$ cat config.mk
export PLATFORM = asap7
export DESIGN_NAME = adsr_envelope
export DESIGN_NICKNAME = d
export VERILOG_FILES = /design/src/rtl/adsr_envelope.sv
export SDC_FILE = /design/constraint.sdc
export NUM_CORES = 1
export LEC_CHECK = 0
export ABC_AREA = 1
export BUFFER_PORTS_ARGS = -buffer_cell BUFx2_ASAP7_75t_R
export CAP_MARGIN = 20
export CORE_AREA = 1 1 16.4 16.6
export CORNER = BC
export DETAILED_ROUTE_END_ITERATION = 8
export DIE_AREA = 0 0 17.4 17.6
export PLACE_DENSITY_LB_ADDON = 0.1
export SETUP_SLACK_MARGIN = 50.0
export SLEW_MARGIN = 20
export SYNTH_ARGS = -nofsm -noshare
export SYNTH_HDL_FRONTEND = slang
export SYNTH_SLANG_ARGS = --single-unit
$ cat constraint.sdc
# times in ps, capacitances in fF
create_clock -name clk -period 860 [get_ports clk]
set_input_delay 0 -clock clk [delete_from_list [all_inputs] [get_ports clk]]
set_output_delay 0 -clock clk [all_outputs]
set_load 0.5 [all_outputs]
$ cat src/rtl/adsr_envelope.sv
// adsr_envelope
// -----------------------------------------------------------------------------
// Amplitude-envelope stage between the wave generator and the PWM audio output.
// A 16-bit accumulator is stepped through ATTACK / DECAY / SUSTAIN / RELEASE
// on a slow envelope tick (one tick every TICK_DIV clocks). Its upper byte is
// the envelope level, and it scales the incoming sample about its 0x80
// midpoint.
//
// Ports
//   clk            system clock (100 MHz)
//   rst            synchronous, active-high reset
//   gate           note on (1) / off (0), already debounced, synchronous to clk
//   attack_rate    accumulator increment per tick in ATTACK (0 = jump to full)
//   decay_rate     accumulator decrement per tick in DECAY (0 = jump to sustain)
//   sustain_level  sustain envelope level (upper byte of the accumulator)
//   release_rate   accumulator decrement per tick in RELEASE (0 = jump to zero)
//   wave_in        unsigned sample from the generator, midpoint 0x80
//   wave_out       registered, scaled unsigned sample to the PWM stage
//   env_level      current envelope level, acc[15:8]
//   state          IDLE=0, ATTACK=1, DECAY=2, SUSTAIN=3, RELEASE=4
//   active         high whenever state != IDLE
// -----------------------------------------------------------------------------
module adsr_envelope #(
  parameter int unsigned TICK_DIV = 100000
) (
  input  logic       clk,
  input  logic       rst,
  input  logic       gate,
  input  logic [7:0] attack_rate,
  input  logic [7:0] decay_rate,
  input  logic [7:0] sustain_level,
  input  logic [7:0] release_rate,
  input  logic [7:0] wave_in,
  output logic [7:0] wave_out,
  output logic [7:0] env_level,
  output logic [2:0] state,
  output logic       active
);

  localparam int unsigned          CNT_W   = $clog2(TICK_DIV);
  localparam logic [CNT_W-1:0]     CNT_MAX = CNT_W'(TICK_DIV - 1);

  typedef enum logic [2:0] {
    ST_IDLE    = 3'd0,
    ST_ATTACK  = 3'd1,
    ST_DECAY   = 3'd2,
    ST_SUSTAIN = 3'd3,
    ST_RELEASE = 3'd4
  } state_e;

  state_e             state_q, state_d;
  logic [15:0]        acc_q, acc_d;
  logic [CNT_W-1:0]   cnt_q, cnt_d;
  logic               gate_q, gate_d;
  logic [7:0]         wave_out_q, wave_out_d;

  logic               tick;
  logic               rise;
  logic [15:0]        sustain_acc;
  logic [16:0]        attack_sum;
  logic [16:0]        decay_diff;
  logic               attack_full;
  logic               decay_done;
  logic               release_done;
  logic signed [16:0] centered;
  logic signed [16:0] product;

  // ---------------------------------------------------------------------------
  // State register
  // ---------------------------------------------------------------------------
  always_ff @(posedge clk) begin
    if (rst) begin
      state_q    <= ST_IDLE;
      acc_q      <= '0;
      cnt_q      <= '0;
      gate_q     <= 1'b0;
      wave_out_q <= 8'h80;
    end else begin
      state_q    <= state_d;
      acc_q      <= acc_d;
      cnt_q      <= cnt_d;
      gate_q     <= gate_d;
      wave_out_q <= wave_out_d;
    end
  end

  // ---------------------------------------------------------------------------
  // Next-state / accumulator logic
  // ---------------------------------------------------------------------------
  always_comb begin
    tick        = (cnt_q == CNT_MAX);
    cnt_d       = tick ? '0 : cnt_q + CNT_W'(1);
    gate_d      = gate;
    rise        = gate & ~gate_q;
    sustain_acc = {sustain_level, 8'h00};

    // 17-bit arithmetic exposes carry / borrow for saturation and underflow.
    attack_sum   = {1'b0, acc_q} + {9'b0, attack_rate};
    decay_diff   = {1'b0, acc_q} - {9'b0, decay_rate};
    attack_full  = (attack_rate == '0) | attack_sum[16] | (attack_sum[15:0] == 16'hFFFF);
    decay_done   = (decay_rate == '0) | decay_diff[16] | (decay_diff[15:0] <= sustain_acc);
    release_done = (release_rate == '0) | (acc_q <= {8'h00, release_rate});

    state_d = state_q;
    acc_d   = acc_q;

    // Gate events are tested ahead of the tick so that a gate transition
    // suppresses the tick arithmetic for that cycle.
    case (state_q)
      ST_IDLE: begin
        acc_d = '0;
        if (rise) state_d = ST_ATTACK;
      end
      ST_ATTACK: begin
        if (!gate) begin
          state_d = ST_RELEASE;
        end else if (tick) begin
          if (attack_full) begin
            acc_d   = '1;
            state_d = ST_DECAY;
          end else begin
            acc_d = attack_sum[15:0];
          end
        end
      end
      ST_DECAY: begin
        if (!gate) begin
          state_d = ST_RELEASE;
        end else if (tick) begin
          if (decay_done) begin
            acc_d   = sustain_acc;
            state_d = ST_SUSTAIN;
          end else begin
            acc_d = decay_diff[15:0];
          end
        end
      end
      ST_SUSTAIN: begin
        // Tracks sustain_level every cycle so level changes apply live.
        acc_d = sustain_acc;
        if (!gate) state_d = ST_RELEASE;
      end
      ST_RELEASE: begin
        // Retrigger keeps the current accumulator; attack resumes from here.
        if (rise) begin
          state_d = ST_ATTACK;
        end else if (tick) begin
          if (release_done) begin
            acc_d   = '0;
            state_d = ST_IDLE;
          end else begin
            acc_d = acc_q - {8'h00, release_rate};
          end
        end
      end
      default: begin
        state_d = ST_IDLE;
        acc_d   = '0;
      end
    endcase
  end

  // ---------------------------------------------------------------------------
  // Output logic
  // ---------------------------------------------------------------------------
  always_comb begin
    env_level = acc_q[15:8];
    state     = state_q;
    active    = (state_q != ST_IDLE);
    wave_out  = wave_out_q;

    // Centre the sample, scale by the unsigned level, floor-shift back down
    // and re-bias. Magnitudes stay within 17-bit signed, result within 0..254.
    centered   = $signed({9'b0, wave_in}) - 17'sd128;
    product    = centered * $signed({9'b0, env_level});
    wave_out_d = 8'((product >>> 8) + 17'sd128);
  end

endmodule

Yosys cells after proc, flatten, opt, wreduce, memory -nomap -nowiden
Index checks and enable logic that the tools add are counted.

word-level totals
  bits in registers = 45
  output and inout bits = 20

cells by class
  add/sub/neg operators = 6
  multipliers = 1
  order comparisons = 2
  eq/ne operators = 20
  multiplexer cells = 22
  bitwise gates (word level) = 7
  reductions and logical operators = 8

operator list
  operator                                          number
  two-way mux 16 bit                                9
  one-hot mux 16 bit (4 select lines)               1
  two-way mux 3 bit                                 11
  logical NOT 8 bit                                 3
  inequality test 3 bit, second input constant      6
  adder 16 x 8 -> 17 bit                            1
  adder 17 x 1 -> 17 bit, second input constant     1
  == test 17 bit, second input constant             1
  subtractor 16 x 8 -> 17 bit                       1
  == test 16 bit, second input constant             1
  less-or-equal comparator 16 bit                   1
  less-or-equal comparator 16 x 8 -> 1 bit          1
  multiplier 9 x 9 -> 16 bit                        1
  inequality test 2 bit, second input constant      8
  subtractor 16 x 8 -> 16 bit                       1
  one-hot mux 3 bit (5 select lines)                1
  subtractor 8 x 8 -> 9 bit, second input constant  1
  adder 8 bit, second input constant                1
  AND reduction 8 bit                               1
  == test 3 x 2 -> 1 bit, second input constant     2
  AND reduction 6 bit                               1
  bitwise OR 1 bit                                  5
  == test 3 x 1 -> 1 bit, second input constant     1
  == test 3 bit, second input constant              1
  other kinds (5)                                   5

Logic depth before layout (Yosys ltp)
Gate-level depths: netlist of run 1.

  depth after elaboration = 7
  depth in mapped cells = 24

Worst setup path before layout of run 1
OpenSTA, ideal clock, no wires.

  path kind = flip-flop to flip-flop
  from = reg acc_q[9]
  to = reg wave_out_q[6] (netlist: wave_out[6])
  library setup time = 15.0 ps
  data arrival time = 439.6 ps
  path slack = 405.4 ps
  stages on the path, launching flop included = 21
  cell sequence = DFFHQNx1 -> BUFx3 -> INVx2 -> BUFx2 -> AO21x1 -> NOR2x1 -> AO21x1 -> FAx1 -> INVx1 -> FAx1 -> INVx1 -> FAx1 -> NOR2x1 -> NOR2x1 -> AO21x1 -> INVx1 -> AND2x2 -> OAI21x1 -> NAND2x1 -> OAI21x1 -> AOI21x1

on the way
  word-level cells in the longest chain between the ends = 2

ends and longest elaborated chain
  element                     RTL line  text
  start, declared             52        logic [15:0] acc_q, acc_d;
  start signal, assigned      74        acc_q <= '0;
  start signal, assigned      80        acc_q <= acc_d;
  multiplier 9 x 9 -> 16 bit  175       product = centered * $signed({9'b0, env_level});
  adder 8 bit                 176       wave_out_d = 8'((product >>> 8) + 17'sd128);
  end signal, assigned        83        wave_out_q <= wave_out_d;
  end, declared               55        logic [7:0] wave_out_q, wave_out_d;

Every way passes these cells.
A chain may end at the register's enable or synchronous reset.

Worst setup path after layout of run 1
  from = reg acc_q[10]
  to = reg wave_out_q[6] (netlist: wave_out[6])

Same word-level chain as after synthesis.

==> flow_summary.json, run 1 <==
{
  "synthXorXnorAreaFrac_pct": 13.47,
  "required_ps": 898,
  "maxCapViolCount": 0,
  "ant_nets": 0,
  "drt_first_iter_violations": 101,
  "area_growth_syn_to_layout_pct": 7.157,
  "min_period_ps": 508.4,
  "net-switching-power_w": 0.0006113,
  "io_buffers": 62,
  "synth_area_per_cell_um2": 0.1078,
  "power.total_w": 0.001184,
  "vias": 7661,
  "synth_top_area_share_pct": 12.46,
  "num_antenna_cells": 0,
  "yosys.area_share.simple_pct": 29.06,
  "netlist_area_um2": 105.3,
  "synth_nets": 1064,
  "drive_above_1_share_pct": 28.52,
  "core-area_um2": 236.0,
  "gp_congestion": 0.5867,
  "synth-seq-cells": 45,
  "rows": 57,
  "synth_compound_area_share_pct": 24.22,
  "h-tree-depth": 2,
  "drc": 0,
  "maxSlewViolCount": 0,
  "start_util_pct": 44.63,
  "clk_latency_ps": 47,
  "grt_max_degree": 28,
  "synthAdderAreaFrac_pct": 9.150,
  "p_leak_nw": 74.49,
  "synth_comb_area_leader": "simple AND/OR/NAND/NOR gates",
  "drtPass1Iterations": 4,
  "boundaryPins": 63,
  "irDropWorstVdd_mv": 3.133,
  "die_w_um": 17.40,
  "grt_overflow": 0,
  "rsz0062_at_grt": "no",
  "cts_root_buffer": "BUFx4",
  "swShare_pct": 51.64,
  "cts_made_buffers": 5,
  "utilization_pct": 47.82,
  "period_share_pct": 59.11,
  "hold_viol_final": 0,
  "worst_clock_skew_ps": 4.467,
  "hold_class": "input pin to flip-flop",
  "wl_um": 2320,
  "p_seq_share_pct": 13.3,
  "grt_pass1_vias": 7130,
  "synthTopCellsByArea": "DFFHQNx1, NOR2x1, XOR2x2",
  "synthDistinctLibCells": 41,
  "fillCellCount": 1377,
  "combPwrFrac_pct": 81.1,
  "cp_max_fo": 13,
  "drt-wirelength-per-cell_um": 2.026,
  "final_cell_mix": "INVx1, NOR2x1, BUFx2",
  "nets": 1117,
  "hpwl_um": 1892,
  "cts_num_sinks": 45,
  "finalSetupViolCount": 0,
  "pwr-share-clk_pct": 5.6,
  "cts.clk_slew.worst_paths_ps": 23,
  "power.internal_w": 0.0005724,
  "vias_per_cell": 6.691,
  "yosysWarnings": 1,
  "critPathKind": "flip-flop to flip-flop",
  "final_common_cell": "INVx1",
  "die_area_um2": 306.2,
  "cts_tree": "built",
  "max_freq_mhz": 1967,
  "cp-end-kind": "flip-flop",
  "cts_buffer_depth": 2,
  "grt_pass1_wl_um": 3661,
  "worstSetupStartpointType": "flip-flop",
  "synthCells": 977,
  "cts_resized": 0,
  "slew_headroom_pct": 54.49,
  "tightest_slew_ps": 145.6,
  "grt_usage_pct": 9.387,
  "arrival_ps": 547,
  "dieHeight_um": 17.60,
  "status": "finished, final reports clean",
  "fin_tns_setup_ps": 0,
  "yosysTopAreaCell": "DFFHQNx1",
  "fin_cells": 1145,
  "powerDensity_mw_per_mm2": 10490,
  "dp.cells": 1110,
  "ys_seq_area_share_pct": 12.46
}
[flip-flops by register name, indices dropped and copies added (netlist names)]
signal,count
cnt_q,17
acc_q,16
wave_out,8
state,3
gate_q,1
[power by group through the flow]
stage               combinational (W)  sequential [W]   clock, W
finish                       0.000960        0.000158  0.0000660
global route                  0.00101        0.000160  0.0000703
CTS                          0.000963        0.000158  0.0000677
detailed placement           0.000956        0.000161          0
global placement             0.000954        0.000161          0
floorplan                    0.000910        0.000130          0
[synthesized netlist by cell type]
library cell,count
NAND2x2,2
INVx2,9
AOI21x1,68
AND2x4,1
NOR2x2,3
AO22x1,1
OR4x1,5
AND5x1,2
AO21x1,46
AO221x1,3
OA211x2,7
AND4x1,4
OR2x2,4
BUFx6f,3
OAI22x1,4
MAJx2,5
BUFx12f,1
BUFx4f,1
OAI21x1,46
FAx1,44
NOR3x1,4
INVx1,185
NOR2x1,129
DFFHQNx1,45
AND2x2,47
XNOR2x2,18
AOI221x1,3
AOI211x1,4
BUFx2,34
OA22x2,1
XOR2x1,2
AND3x1,36
OA21x2,35
XOR2x2,65
OR5x1,3
NAND3x1,10
XNOR2x1,3
AO32x1,4
BUFx3,4
AOI22x1,5
NAND2x1,81
[critical path, stage by stage, from the launching register on]
cell and delay [ps]:
DFFHQNx1 75, INVx1 46, AO21x1 22, NOR2x1 10, AO21x1 38, FAx1 68
INVx1 24, FAx1 42, INVx1 13, FAx1 43, NOR2x1 19, NOR2x1 16
AO21x1 20, INVx1 7, AND2x2 15, OAI21x1 8, NAND2x1 13, OAI21x1 10
AOI21x1 11
[per-stage QoR]
step	worst slack [ps]	cell area, um2	hold slack [ps]
global placement	358.4	109.5	24.48
finish	351.6	112.9	1.613
detailed placement	350.9	109.5	24.88
floorplan	405.4	105.3	17.19
CTS	352.4	112.9	0.2388
global route	329.6	112.9	0.9514
[area by class of cell]
cell class | count | area, um2 | area share (%)
multi-input cells | 695 | 79.94 | 70.83
flip-flops and latches | 45 | 13.12 | 11.63
inverters | 194 | 8.617 | 7.635
repair buffers | 89 | 6.488 | 5.749
well taps | 114 | 3.324 | 2.945
clock buffers | 6 | 0.9477 | 0.8397
clock inverters | 2 | 0.4228 | 0.3746
[worst paths after layout]
kind,startpoint,to,slack (ps),cells past startpoint
worst min-delay path,sustain_level[6],acc_q[14],2,6
worst max-delay path,acc_q[10],wave_out[6],352,18
worst min register to register,cnt_q[9],cnt_q[9],46,2
worst max register to register,acc_q[10],wave_out[6],352,18
[per-layer routing]
metal	track usage (%)	share of wire, %	wire length, um
M2	24.20	45	1046
M3	18.35	47	1083
M4	1.534	6.6	152
M5	1.405	1.6	38
M6	0	0	0
M7	0	0	0
[what timing repair did]
action	4_1_cts	5_1_grt
endpoints found under the hold margin	15	0
setup buffers	0	0
hold buffers	27	0
[logic make-up after synthesis]
group,count (synthesis)
buffers and inverters,237
xor gates and xnor gates,88
adders and majority gates,49
DFF,45
and+or+nand+nor,331
AOI/OAI and AO/OA,227
(Power assumes the default switching activity.)
==> run 2, diff against run 1 <==
==> constraint.sdc (replaced) <==
# times in ps, capacitances in fF
create_clock -name clk -period 421 [get_ports clk]
set_input_delay 0 -clock clk [delete_from_list [all_inputs] [get_ports clk]]
set_output_delay 0 -clock clk [all_outputs]
set_load 0.5 [all_outputs]
==> flow_summary.json, run 2 (synthesized netlist as in run 1, its figures left out) <==
{
  "status": "finished, final reports clean",
  "grt_max_degree": 28,
  "cts_tree": "built",
  "cts_buffer_depth": 2,
  "die_area_um2": 306.2,
  "critical_path.slowest_cell": "FAx1",
  "required_ps": 460,
  "r2r-end": "wave_out[6]",
  "r2r_slack_ps": 9,
  "area_growth_syn_to_layout_pct": 15.05,
  "h-tree-depth": 2,
  "cts_root_buffer": "BUFx4",
  "finalSetupViolCount": 0,
  "worst_clock_skew_ps": 3.766,
  "place_area_um2": 114.1,
  "drt_first_iter_violations": 91,
  "cp_cell_sequence": "INVx4, AO21x1, NOR2x1, XOR2x2, BUFx6f, FAx1, INVx1, FAx1, INVx1, FAx1, XOR2x2, AND2x2, AOI21x1, BUFx3, OAI21x1, NAND2x1, BUFx3, AOI21x1",
  "start_util_pct": 44.63,
  "drtPass1Iterations": 4,
  "nets": 1200,
  "drt-wirelength-per-cell_um": 1.851,
  "hold_viol_final": 0,
  "tightest_slew_ps": 139.8,
  "hpwl_um": 1927,
  "top_register": "cnt_q",
  "vias_per_cell": 6.533,
  "crit-reg2reg-launch": "acc_q[9]",
  "die_w_um": 17.40,
  "final_cell_mix": "INVx1, NOR2x1, BUFx2",
  "slowest_delay_ps": 54,
  "cts_num_sinks": 45,
  "worstSetupStartpointType": "flip-flop",
  "period_share_pct": 97.95,
  "power.total_w": 0.002641,
  "m3WireLength_um": 1152,
  "cts_made_buffers": 5,
  "gp_congestion": 0.5713,
  "setup.worst_path.end": "wave_out[6]",
  "vias": 8022,
  "crit_start": "acc_q[9]",
  "final_cell_area_um2": 121.2,
  "clk_latency_ps": 47,
  "boundaryPins": 63,
  "grt_pass1_vias": 7413,
  "crit_path_frequent_cell": "FAx1",
  "fin_tns_setup_ps": 0,
  "ant_nets": 0,
  "drive_above_1_share_pct": 35.01,
  "maxCapViolCount": 0,
  "fillCellCount": 1377,
  "worst_hold_slack_ps": 1.554,
  "final_common_cell": "INVx1",
  "reg2reg_depth": 18,
  "hold_class": "input pin to flip-flop",
  "grt_overflow": 0,
  "min_period_ps": 412.4,
  "powerDensity_mw_per_mm2": 21790,
  "irDropWorstVdd_mv": 5.758,
  "wl_m4_um": 135,
  "largest_reg_flops": 17,
  "pre_cts_ws_ps": 0.3470,
  "maxSlewViolCount": 0,
  "finalWorstSetupSlack_ps": 8.610,
  "arrival_ps": 451,
  "core-area_um2": 236.0,
  "wl_um": 2273,
  "io_buffers": 62,
  "grt_pass1_wl_um": 3595,
  "drc": 0,
  "dieHeight_um": 17.60,
  "rsz0062_at_grt": "yes",
  "rows": 57,
  "num_antenna_cells": 0,
  "slew_headroom_pct": 56.30,
  "cp-end-kind": "flip-flop",
  "drt-m2-wl_um": 948,
  "cts.clk_slew.worst_paths_ps": 22,
  "p_leak_nw": 84.52,
  "max_freq_mhz": 2425,
  "cp_max_fo": 4,
  "critPathKind": "flip-flop to flip-flop",
  "grt_usage_pct": 9.115
}
## run 2: per-stage QoR
| step | std cells | util, % |
|---|---|---|
| finish | 1228 | 51.34 |
| global route | 1228 | 51.34 |
| CTS | 1213 | 50.72 |
| detailed placement | 1155 | 48.33 |
| global placement | 1155 | 48.33 |
| floorplan | 977 | - |
## run 2: where the power goes
group	internal [W]	switching (W)
combinational	0.00104	0.00118
sequential	0.000235	0.0000354
clock	0.0000785	0.0000644
total	0.00136	0.00128
## run 2: layout make-up
class / count / area (um2) / share of cell area (%)
tap: 114 / 3.324 / 2.743
clock buffer: 7 / 1.181 / 0.9746
sequential: 45 / 13.15 / 10.85
clock inverter: 1 / 0.1166 / 0.09626
timing repair buffer: 171 / 14.30 / 11.80
inverter: 194 / 8.763 / 7.231
multi-input combinational: 696 / 80.34 / 66.30
## run 2: how the worst min path moves through the flow
stage | to | start | slack (ps) | cells past startpoint
finish | acc_q[8] | sustain_level[0] | 2 | 5
global route | acc_q[8] | sustain_level[0] | 2 | 6
CTS | acc_q[1] | release_rate[1] | 0.6 | 5
detailed placement | gate_q | gate | 25 | 3
global placement | gate_q | gate | 25 | 3
floorplan | acc_q[11] | sustain_level[3] | 17 | 4
## run 2: critical path, delay by kind of cell (launching register included)
family / cells / cell delay [ps]
adders and majority gates: 3 / 113
buffers and inverters: 6 / 88
xor gates and xnor gates: 2 / 66
DFF: 1 / 50
AOI/OAI and AO/OA: 4 / 48
and+or+nand+nor: 3 / 36
## run 2: timing repair
item                                   4_1_cts  5_1_grt
setup endpoints to repair                   24       26
endpoints found under the hold margin       15        0
gates resized for setup                      4        3
gates cloned                                 0        1
setup buffers                               29       14
pin swaps                                   26       34
hold buffers                                21        0
## run 2: routing by layer
metal	part of all wire (%)	vias up	GRT usage, %
M1	-	3227	-
M2	42	4440	21.55
M3	51	311	19.48
M4	5.9	44	1.457
M5	1.6	0	1.392
M6	0	0	0
M7	0	-	0
==> run 3, diff against run 2 <==
--- a/config.mk
+++ b/config.mk
@@ -8,10 +8,10 @@
 export ABC_AREA = 1
 export BUFFER_PORTS_ARGS = -buffer_cell BUFx2_ASAP7_75t_R
 export CAP_MARGIN = 20
-export CORE_AREA = 1 1 16.4 16.6
+export CORE_AREA = 1 1 20.2 20.4
 export CORNER = BC
 export DETAILED_ROUTE_END_ITERATION = 8
-export DIE_AREA = 0 0 17.4 17.6
+export DIE_AREA = 0 0 21.2 21.4
 export PLACE_DENSITY_LB_ADDON = 0.1
 export SETUP_SLACK_MARGIN = 50.0
 export SLEW_MARGIN = 20
==> flow_summary.json, run 3 (synthesized netlist as in run 1, its figures left out) <==
{
  "boundaryPins": 63,
  "place_area_um2": 114.3,
  "cp_num_cells": 20,
  "powerDensity_mw_per_mm2": 21700,
  "vias": 7886,
  "max_freq_mhz": 2450,
  "finalSetupViolCount": 0,
  "drt-wirelength-per-cell_um": 1.979,
  "worst_clock_skew_ps": 4.230,
  "status": "finished, final reports clean",
  "p_leak_nw": 85.79,
  "die_area_um2": 453.7,
  "critPathKind": "flip-flop to flip-flop",
  "largest_reg_flops": 17,
  "final_cell_area_um2": 123.4,
  "gp_congestion": 0.5569,
  "whs_path_depth": 6,
  "min_period_ps": 408.2,
  "drt_first_iter_violations": 106,
  "rsz0062_at_grt": "yes",
  "hold_class": "input pin to flip-flop",
  "final_cell_mix": "INVx1, NOR2x1, BUFx2",
  "drc": 0,
  "num_antenna_cells": 0,
  "die_w_um": 21.20,
  "cp_cell_sequence": "INVx2, AO21x1, NOR2x1, XOR2x2, BUFx6f, FAx1, INVx1, FAx1, INVx1, FAx1, BUFx3, NAND2x1, AND2x2, INVx1, OA21x2, AND2x2, OAI21x1, NAND2x1, BUFx3, AOI21x1",
  "clk_latency_ps": 48,
  "reg2reg_depth": 20,
  "period_share_pct": 96.96,
  "arrival_ps": 447,
  "start_util_pct": 28.66,
  "irDropWorstVdd_mv": 4.232,
  "cts.clk_slew.worst_paths_ps": 22,
  "tightest_slew_ps": 107.8,
  "grt_pass1_vias": 7368,
  "grt_max_degree": 28,
  "maxCapViolCount": 0,
  "slew_headroom_pct": 66.30,
  "ant_nets": 0,
  "maxSlewViolCount": 0,
  "required_ps": 460,
  "pre_cts_ws_ps": -1.071,
  "wl_um": 2509,
  "vias_per_cell": 6.219,
  "path_buf_inv": 7,
  "critical_path.slowest_cell": "DFFHQNx2",
  "cp-end-kind": "flip-flop",
  "grt_usage_pct": 6.829,
  "area_growth_syn_to_layout_pct": 17.14,
  "hpwl_um": 2138,
  "cts_root_buffer": "BUFx4",
  "hold_viol_final": 0,
  "final_common_cell": "INVx1",
  "cts_made_buffers": 5,
  "grt_pass1_wl_um": 3917,
  "grt_overflow": 0,
  "cts_buffer_depth": 2,
  "nets": 1212,
  "cts_num_sinks": 45,
  "dieHeight_um": 21.40,
  "h-tree-depth": 2,
  "slowest_delay_ps": 53,
  "cp_max_fo": 4,
  "cts_tree": "built",
  "io_buffers": 62,
  "top_register": "cnt_q",
  "power.total_w": 0.002677,
  "cpLargestDelayFamily": "adder cells",
  "worstSetupStartpointType": "flip-flop",
  "core-area_um2": 367.5,
  "drive_above_1_share_pct": 36.23,
  "drtPass1Iterations": 3,
  "worst_hold_slack_ps": 1.606,
  "finalWorstSetupSlack_ps": 12.81,
  "rows": 71
}
==> run 3: metal layers <==
metal | track usage (%) | vias up | wire [um]
M1 | - | 3252 | -
M2 | 16.28 | 4369 | 1109
M3 | 14.17 | 222 | 1253
M4 | 1.165 | 43 | 95
M5 | 1.287 | 0 | 50
M6 | 0 | 0 | 0
M7 | 0 | - | 0
==> run 3: through the flow <==
stage | setup TNS (ps) | utilization [%] | instances
6_report | 0 | 33.57 | 1268
5_1_grt | -20.08 | 33.57 | 1268
4_1_cts | 0 | 33.32 | 1259
3_5_place_dp | -1.071 | 31.10 | 1177
3_3_place_gp | 0 | 31.10 | 1177
2_1_floorplan | -28.15 | - | 977
==> run 3: power by group <==
part	leakage (nW)	internal (W)	switching (W)	total, W
Clock	1.01	0.0000646	0.0000685	0.000133
Combinational	77.2	0.00108	0.00119	0.00227
Sequential	7.57	0.000236	0.0000364	0.000273
Total	85.8	0.00138	0.00130	0.00268
==> run 3: layout make-up <==
class | count | area [um2]
clock inverter | 2 | 0.4228
tap | 142 | 4.141
inverter | 194 | 8.748
clock buffer | 6 | 0.9477
multi-input combinational | 695 | 80.37
fill | 1926 | 244.1
sequential | 45 | 13.22
timing repair buffer | 184 | 15.53
==> run 3: worst paths after layout <==
kind | slack (ps) | to | start
worst max-delay path | 13 | wave_out[6] | acc_q[10]
worst min-delay path | 2 | acc_q[14] | sustain_level[6]
worst max register to register | 13 | wave_out[6] | acc_q[10]
worst min register to register | 46 | cnt_q[10] | cnt_q[10]
==> run 3: timing repair <==
item,in CTS,in global routing
setup endpoints to repair,25,26
resized for setup,12,3
hold buffers,25,0
setup buffers,49,9
hold endpoints to repair,15,0
pin swaps,37,28
==> run 3: worst reg2reg max path, delay by kind of cell, from the launching register on <==
kind            cells  stage delay (ps)
buf+inv             7               99
xor+xnor            1               29
compound gates      4               48
flops               1               52
fa+ha+maj           3              106
simple gates        5               67
